==> config.mk <==
export PLATFORM = ihp-sg13g2
export DESIGN_NAME = fetch_queue
export DESIGN_NICKNAME = d
export VERILOG_FILES = /design/src/rtl/fetch_queue.sv
export SDC_FILE = /design/constraint.sdc
export NUM_CORES = 1
export LEC_CHECK = 0
export ABC_AREA = 1
export BUFFER_PORTS_ARGS = -buffer_cell sg13g2_buf_2
export CORE_MARGIN = 24
export CORE_UTILIZATION = 58
export CTS_CLUSTER_SIZE = 8
export DETAILED_ROUTE_END_ITERATION = 6
export GPL_TIMING_DRIVEN = 0
export HOLD_SLACK_MARGIN = 0.1
export PLACE_DENSITY = 0.82
export SLEW_MARGIN = 10
export SYNTH_ARGS = -nofsm -noshare
export SYNTH_HDL_FRONTEND = slang
export SYNTH_SLANG_ARGS = --single-unit
==> constraint.sdc <==
create_clock -name clk -period 2.84 [get_ports clk]
set_input_delay 0.142 -clock clk [delete_from_list [all_inputs] [get_ports clk]]
set_output_delay 0.142 -clock clk [all_outputs]
set_load 0.02 [all_outputs]
==> src/rtl/fetch_queue.sv <==
// fetch_queue: fetch stage holding the PC, driving the instruction memory
// address and buffering fetched {pc, instr} pairs in a small prefetch FIFO
// that decode drains through a valid/ready handshake. A redirect loads a new
// PC and discards everything buffered.
module fetch_queue #(
  parameter int unsigned       N        = 64,
  parameter int unsigned       IW       = 32,
  parameter int unsigned       DEPTH    = 4,
  parameter logic [N-1:0]      RESET_PC = '0,
  parameter int unsigned       PC_INC   = 4
) (
  input  logic                       clk,
  input  logic                       reset,
  input  logic                       PCSrc_F,
  input  logic [N-1:0]               PCBranch_F,
  output logic [N-1:0]               imem_addr_F,
  input  logic [IW-1:0]              imem_data_F,
  output logic [IW-1:0]              instr_D,
  output logic [N-1:0]               pc_D,
  output logic                       valid_D,
  input  logic                       ready_D,
  output logic [$clog2(DEPTH):0]     count_F
);

  localparam int unsigned AW = $clog2(DEPTH);
  localparam int unsigned CW = AW + 1;
  localparam logic [CW-1:0] C_DEPTH = CW'(DEPTH);
  localparam logic [N-1:0]  C_INC   = N'(PC_INC);

  logic [N-1:0]  r_pc;
  logic [AW-1:0] r_wptr;
  logic [AW-1:0] r_rptr;
  logic [CW-1:0] r_count;
  logic [N-1:0]  r_mem_pc    [DEPTH];
  logic [IW-1:0] r_mem_instr [DEPTH];

  logic          w_deq;
  logic          w_space;
  logic          w_enq;
  logic [CW-1:0] w_count_nxt;

  // Handshake and occupancy bookkeeping; the redirect clears the count
  // regardless of any same-cycle enqueue or dequeue.
  always_comb begin
    w_deq       = valid_D & ready_D;
    w_space     = (r_count < C_DEPTH) | w_deq;
    w_enq       = w_space & ~PCSrc_F;
    w_count_nxt = r_count;
    if (PCSrc_F) begin
      w_count_nxt = '0;
    end else begin
      case ({w_enq, w_deq})
        2'b10:   w_count_nxt = r_count + CW'(1);
        2'b01:   w_count_nxt = r_count - CW'(1);
        default: w_count_nxt = r_count;
      endcase
    end
  end

  // PC register, pointers and occupancy; PC only advances when the fetched
  // word actually lands in the FIFO, so a stalled fetch re-presents the address.
  always_ff @(posedge clk or posedge reset) begin
    if (reset) begin
      r_pc    <= RESET_PC;
      r_wptr  <= '0;
      r_rptr  <= '0;
      r_count <= '0;
    end else begin
      r_count <= w_count_nxt;
      if (PCSrc_F) begin
        r_pc   <= PCBranch_F;
        r_wptr <= '0;
        r_rptr <= '0;
      end else begin
        if (w_enq) begin
          r_pc   <= r_pc + C_INC;
          r_wptr <= r_wptr + AW'(1);
        end
        if (w_deq) begin
          r_rptr <= r_rptr + AW'(1);
        end
      end
    end
  end

  // FIFO storage is not reset; valid_D gates every read of it.
  always_ff @(posedge clk) begin
    if (w_enq) begin
      r_mem_pc[r_wptr]    <= r_pc;
      r_mem_instr[r_wptr] <= imem_data_F;
    end
  end

  assign imem_addr_F = r_pc;
  assign valid_D     = (r_count != '0);
  assign count_F     = r_count;
  assign pc_D        = r_mem_pc[r_rptr];
  assign instr_D     = r_mem_instr[r_rptr];

endmodule

==> impl_metrics.py, run 1 <==
metrics = {
    "layout": {
        "drive_above_1_share": 0.116,
        "postLayoutCellArea_mm2": 0.0513,
        "utilization": 0.782,
        "final_cell_mix": "704 x nand2_1, 452 x dfrbpq_1, 437 x buf_1",
        "layout.nets": 3641,
        "area_growth_pct": 31.6,
        "final_common_cell": "nand2_1",
        "antenna_cells": 0,
    },
    "worst_setup_path": {
        "required_ns": 3.11,
        "worst-r2r-cell-count": 22,
        "worstPathArrival_ns": 3.10,
        "path_class": "flip-flop to flip-flop",
        "critPathLaunchType": "flip-flop",
        "end_kind": "flip-flop",
        "r2r_start": "imem_addr_F[2]",
        "r2r_slack_ns": 0.01,
        "rr_endpoint": "imem_addr_F[54]",
        "cp_max_fo": 5,
    },
    "route": {
        "num_vias": 22800,
        "wl_metal3_um": 50200,
        "first_pass_iters": 5,
        "wl_metal4_um": 12600,
        "drt-wirelength-per-cell_um": 33.2,
        "drt-initial-drc-count": 2250,
        "metal2_length_um": 54200,
        "ant_nets": 0,
        "wl_um": 118000,
        "drc_errors": 0,
        "avgViaCountPerCell": 6.42,
    },
    "yosys": {
        "synth.area.top_cells": "dfrbpq_1 57%, nand2_1 13%, o21ai_1 9.9%",
        "yosysUniqueCellTypes": 29,
        "avgSynthCellArea_um2": 15.8,
        "yosysWarningCount": 1,
        "syn_area_mm2": 0.0390,
        "synth_top_area_share": 0.571,
        "yosysSeqAreaShare": 0.571,
        "syn_inst": 2475,
        "synth-seq-cells": 455,
        "yosysTopAreaCell": "dfrbpq_1",
    },
    "placed_design": {
        "dpl.hpwl_um": 86900,
        "io_buffers": 262,
        "placed_cell_area_mm2": 0.0455,
        "place.gp.congestion": 0.577,
    },
    "global_routing": {
        "grtUsagemetal3": 0.242,
        "grt.overflow.total": 0,
        "antenna_found_initial": 0,
        "groute.usage.overall": 0.159,
        "grt_max_degree": 17,
        "grt_pass1_vias": 21800,
        "gr-usage-metal2": 0.381,
        "top_usage_layer": "Metal2",
        "grt_use_metal4": 0.0248,
        "grt_pass1_wl_um": 171000,
    },
    "clock_network": {
        "cts-root-buf": "buf_8",
        "worst_skew_pair.late_latency_ns": 0.40,
        "cts_tree": "done",
        "max-clock-path-buffers": 3,
        "cts_buffers": 74,
        "ctsHtreeMaxLevel": 4,
        "cts_sinks": 455,
        "clkTransAtPathRegs_ns": 0.03,
    },
    "die": {
        "start_util": 0.594,
        "die_h_um": 307,
        "fp.dieW_um": 307,
        "core.rowCount": 67,
        "coreArea_mm2": 0.0656,
        "tap-cell-count": 0,
        "pin_count": 264,
        "dieArea_mm2": 0.0945,
    },
    "sta": {
        "period_share": 0.997,
        "finalHoldViolations": 0,
        "drv_fanout": 1,
        "holdWs_ns": 0.229,
        "rsz0062_at_grt": "true",
        "slew_headroom": 0.838,
        "min_period_ns": 2.83,
        "clock_skew_ns": 0.00820,
        "report.final.slew_viol_count": 0,
        "tightestPinTransition_ns": 0.406,
        "setup_violations": 0,
        "fin_setup_tns_ns": 0,
        "fmax_mhz": 353,
    },
    "pwr": {
        "clkPwrFrac": 0.289,
        "pwr-share-comb": 0.162,
        "pwr_density_cell_mw_per_mm2": 414,
        "ir_drop_mv": 18.0,
        "leakage_uw": 1.29,
        "intPower_uw": 16400,
        "p_switching_uw": 4910,
        "p_total_uw": 21300,
        "switching_share": 0.231,
        "seqPwrFrac": 0.548,
    },
    "run_status": {
        "failed_checks": "fanout limit",
        "outcome": "finished, violations left",
    },
    "min_path": {
        "hold_class": "input port to asynchronous set/reset pin",
    },
    "run": {
        "timing.max_cap.violations": 0,
    },
}
[timing repair]
action | in CTS | in global routing
hold buffers | 97 | 0
pin swaps | 13 | 22
setup buffers | 48 | 27
endpoints found under the setup margin | 21 | 20
resized for setup | 9 | 13
hold endpoints to repair | 196 | 0
[critical path: stages, from the launching register on]
cell and delay [ns]:
dfrbpq_2 0.21, nand3_1 0.14, buf_2 0.12, nor3_2 0.13
nand4_1 0.14, buf_4 0.11, nor3_2 0.12, nand3_1 0.12
buf_4 0.11, nor3_2 0.16, nand3_1 0.13, buf_4 0.11
nor2b_2 0.07, nand3_1 0.13, nor2_2 0.10, nand2b_2 0.10
nor2_2 0.11, nand3_1 0.11, buf_4 0.12, nor2b_2 0.11
nand3_1 0.12, nand2_1 0.07, o21ai_1 0.07
[power by group through the flow]
| stage | registers (uW) | clock network, uW | logic, uW |
|---|---|---|---|
| 2_1_floorplan | 11500 | 0 | 1920 |
| 3_3_place_gp | 11600 | 0 | 2990 |
| 3_5_place_dp | 11700 | 0 | 3230 |
| 4_1_cts | 11600 | 6100 | 3380 |
| 5_1_grt | 11800 | 6350 | 3780 |
| 6_report | 11700 | 6160 | 3460 |
[state kept, by name (all words and copies together) (netlist names)]
name,cells
imem_addr_F,64
count_F,3
r_mem_instr,128
r_wptr,2
r_rptr,2
r_mem_pc,256
[metal layers]
layer,vias up,part of all wire
Metal3,1557,0.43
Metal2,10700,0.46
Metal5,-,0.0058
Metal1,10400,-
Metal4,45,0.11
[synth_stat cells]
master and instances:
a21o_1 3, a21oi_1 207, a221oi_1 1, a22oi_1 133
and2_1 2, buf_1 198, buf_2 8, buf_4 13
buf_8 2, dfrbpq_1 455, inv_1 128, inv_2 7
inv_4 1, nand2_1 706, nand2_2 1, nand2b_1 2
nand2b_2 1, nand3_1 65, nand3b_1 5, nand4_1 13
nor2_1 31, nor2_2 3, nor2b_2 2, nor3_1 33
nor3_2 3, nor4_1 1, o21ai_1 426, tiehi 1
xnor2_1 24
[stage by stage]
stage          setup WS, ns  instances
2_1_floorplan         0.398       2858
3_3_place_gp         -0.491       3120
3_5_place_dp         -0.539       3300
4_1_cts              0.0257       3527
5_1_grt              -0.136       3547
6_report            0.00960       3547
[cell families after synthesis]
kind of cell,count (synthesis),synth area share
xor gates and xnor gates,24,0.00893
DFF,455,0.571
AOI/OAI and AO/OA,770,0.186
buffers and inverters,357,0.0642
other,1,0.000186
and+or+nand+nor,868,0.170
[worst max path at each step]
stage / start / endpoint / slack, ns / depth (start not counted)
final: imem_addr_F[2] / imem_addr_F[54] / 0.01 / 22
after global routing: imem_addr_F[2] / imem_addr_F[54] / -0.14 / 22
after CTS: imem_addr_F[3] / imem_addr_F[5] / 0.03 / 39
after detailed placement: imem_addr_F[2] / imem_addr_F[63] / -0.54 / 19
after global placement: imem_addr_F[2] / imem_addr_F[63] / -0.49 / 19
after floorplan: imem_addr_F[3] / imem_addr_F[50] / 0.40 / 21
[cell type report]
cell class                 instances  area [um^2]
sequential                       455        22300
fill                            2595        14300
multi-input combinational       1662        14300
timing repair buffer             609         5820
clock buffer                      81         3650
tie                              384         2790
buffer                           219         1700
inverter                         136          767
clock inverter                     1         5.44
Power figures use the tool's default switching activity.
==> run 2, diff against run 1 <==
==> constraint.sdc (replaced) <==
create_clock -name clk -period 2.84 [get_ports clk]
set_input_delay 0.568 -clock clk [delete_from_list [all_inputs] [get_ports clk]]
set_output_delay 0.568 -clock clk [all_outputs]
set_load 0.02 [all_outputs]
==> impl_metrics.py, run 2 (synthesis results as in run 1) <==
metrics = {
    "run_status": {
        "outcome": "finished, violations left",
        "failed_checks": "fanout limit",
    },
    "min_path": {
        "hold_end": "r_mem_instr[2][18]",
        "hold_class": "flip-flop to flip-flop",
        "min-delay-start": "r_mem_instr[2][18]",
        "hold_depth": 2,
    },
    "sta": {
        "clock_skew_ns": 0.00871,
        "fmax_mhz": 358,
        "min_period_ns": 2.80,
        "setup_violations": 0,
        "tightestPinTransition_ns": 0.394,
        "drv_fanout": 1,
        "finalHoldViolations": 0,
        "report.final.slew_viol_count": 0,
        "period_share": 0.984,
        "rsz0062_at_grt": "true",
        "slew_headroom": 0.843,
    },
    "clock_network": {
        "cts_buffers": 74,
        "clkTransAtPathRegs_ns": 0.03,
        "max-clock-path-buffers": 3,
        "holdBufCountCts": 0,
        "ctsHtreeMaxLevel": 4,
        "cts-root-buf": "buf_8",
        "cts_tree": "done",
        "cts_sinks": 455,
        "worst_skew_pair.late_latency_ns": 0.40,
    },
    "placed_design": {
        "io_buffers": 262,
        "place.gp.congestion": 0.577,
        "placed_cell_area_mm2": 0.0455,
        "dpl.hpwl_um": 86900,
    },
    "layout": {
        "antenna_cells": 0,
        "final_common_cell": "nand2_1",
        "area_growth_pct": 27.5,
        "layout.nets": 3542,
        "postLayoutCellArea_mm2": 0.0497,
        "largest_register": "r_mem_pc",
        "final_cell_mix": "705 x nand2_1, 451 x dfrbpq_1, 434 x buf_1",
        "drive_above_1_share": 0.119,
        "largest_reg_flops": 256,
    },
    "die": {
        "core.rowCount": 67,
        "tap-cell-count": 0,
        "dieArea_mm2": 0.0945,
        "start_util": 0.594,
        "coreArea_mm2": 0.0656,
        "die_h_um": 307,
        "pin_count": 264,
        "fp.dieW_um": 307,
    },
    "worst_setup_path": {
        "max_stage_delay_ns": 0.21,
        "slowest_stage": "dfrbpq_2",
        "worstPathArrival_ns": 3.07,
        "critPathLaunchType": "flip-flop",
        "cp_max_fo": 5,
        "cpMostUsedCell": "nand3_1",
        "r2r_slack_ns": 0.04,
        "worst-r2r-cell-count": 22,
        "end_kind": "flip-flop",
        "path_class": "flip-flop to flip-flop",
        "crit_chain": "nand3_1, buf_2, nor3_2, nand4_1, buf_4, nor3_2, nand3_1, buf_4, nor3_2, nand3_1, buf_4, nor2b_2, nand3_1, nor2_2, nand2b_2, nor2_2, nand3_1, buf_4, nor2b_2, nand3_1, nand2_1, o21ai_1",
        "r2r_start": "imem_addr_F[2]",
        "rr_endpoint": "imem_addr_F[54]",
        "required_ns": 3.11,
    },
    "global_routing": {
        "grt_max_degree": 17,
        "groute.usage.overall": 0.153,
        "grt_pass1_wl_um": 164000,
        "grt.overflow.total": 0,
        "grt_pass1_vias": 21100,
        "antenna_found_initial": 0,
    },
    "route": {
        "wl_um": 113000,
        "drt-initial-drc-count": 2135,
        "drt-wirelength-per-cell_um": 32.7,
        "num_vias": 21900,
        "ant_nets": 0,
        "drc_errors": 0,
        "first_pass_iters": 5,
        "avgViaCountPerCell": 6.36,
    },
    "pwr": {
        "ir_drop_mv": 18.0,
        "p_total_uw": 21100,
        "leakage_uw": 1.34,
        "pwr_density_cell_mw_per_mm2": 425,
    },
    "run": {
        "timing.max_cap.violations": 0,
    },
}
run 2: through the flow:
stage | TNS (ns) | setup slack (ns) | util | instances | hold slack, ns
3_3_place_gp | -4.88 | -0.491 | 0.673 | 3120 | 0.277
2_1_floorplan | 0 | 0.398 | - | 2858 | 0.268
3_5_place_dp | -6.02 | -0.539 | 0.693 | 3300 | 0.281
4_1_cts | 0 | 0.0156 | 0.755 | 3430 | 0.289
6_report | 0 | 0.0444 | 0.757 | 3448 | 0.287
5_1_grt | -0.275 | -0.0815 | 0.757 | 3448 | 0.299
run 2: routing by layer:
layer / wire, um / global-route usage / vias to the layer above
Metal5: 578 / 0.00179 / -
Metal4: 10800 / 0.0170 / 37
Metal3: 49500 / 0.239 / 1403
Metal2: 52000 / 0.367 / 10300
Metal1: - / - / 10200
run 2: final cells by class:
class                      instances  area [um^2]
sequential                       455        22300
fill                            2803        15900
multi-input combinational       1662        14300
timing repair buffer             511         4230
clock buffer                      81         3650
tie                              384         2790
buffer                           218         1690
inverter                         136          766
clock inverter                     1         5.44
run 2: worst max-delay path by stage:
stage | start | slack [ns] | end | cells after the start
after floorplan | imem_addr_F[3] | 0.40 | imem_addr_F[50] | 21
after CTS | r_rptr[1] | 0.02 | pc_D[50] | 9
final | imem_addr_F[2] | 0.04 | imem_addr_F[54] | 22
after global routing | imem_addr_F[2] | -0.08 | imem_addr_F[54] | 22
after global placement | imem_addr_F[2] | -0.49 | imem_addr_F[63] | 19
after detailed placement | imem_addr_F[2] | -0.54 | imem_addr_F[63] | 19
run 2: timing repair:
action | CTS | global route
gates resized for setup | 11 | 11
pin swaps | 13 | 22
endpoints found under the setup margin | 45 | 48
endpoints found under the hold margin | 0 | 0
setup buffers | 48 | 26
run 2: critical path: cells and delay by family (launching register included):
| family | cells | cell delay (ns) |
|---|---|---|
| simple gates | 16 | 1.82 |
| buf+inv | 5 | 0.56 |
| flops | 1 | 0.21 |
| compound gates | 1 | 0.08 |
run 2: report_power, final:
group / switching, uW / total, uW / internal (uW)
clock: 2010 / 6130 / 4120
sequential: 633 / 11700 / 11000
combinational: 2190 / 3340 / 1150
total: 4830 / 21100 / 16300
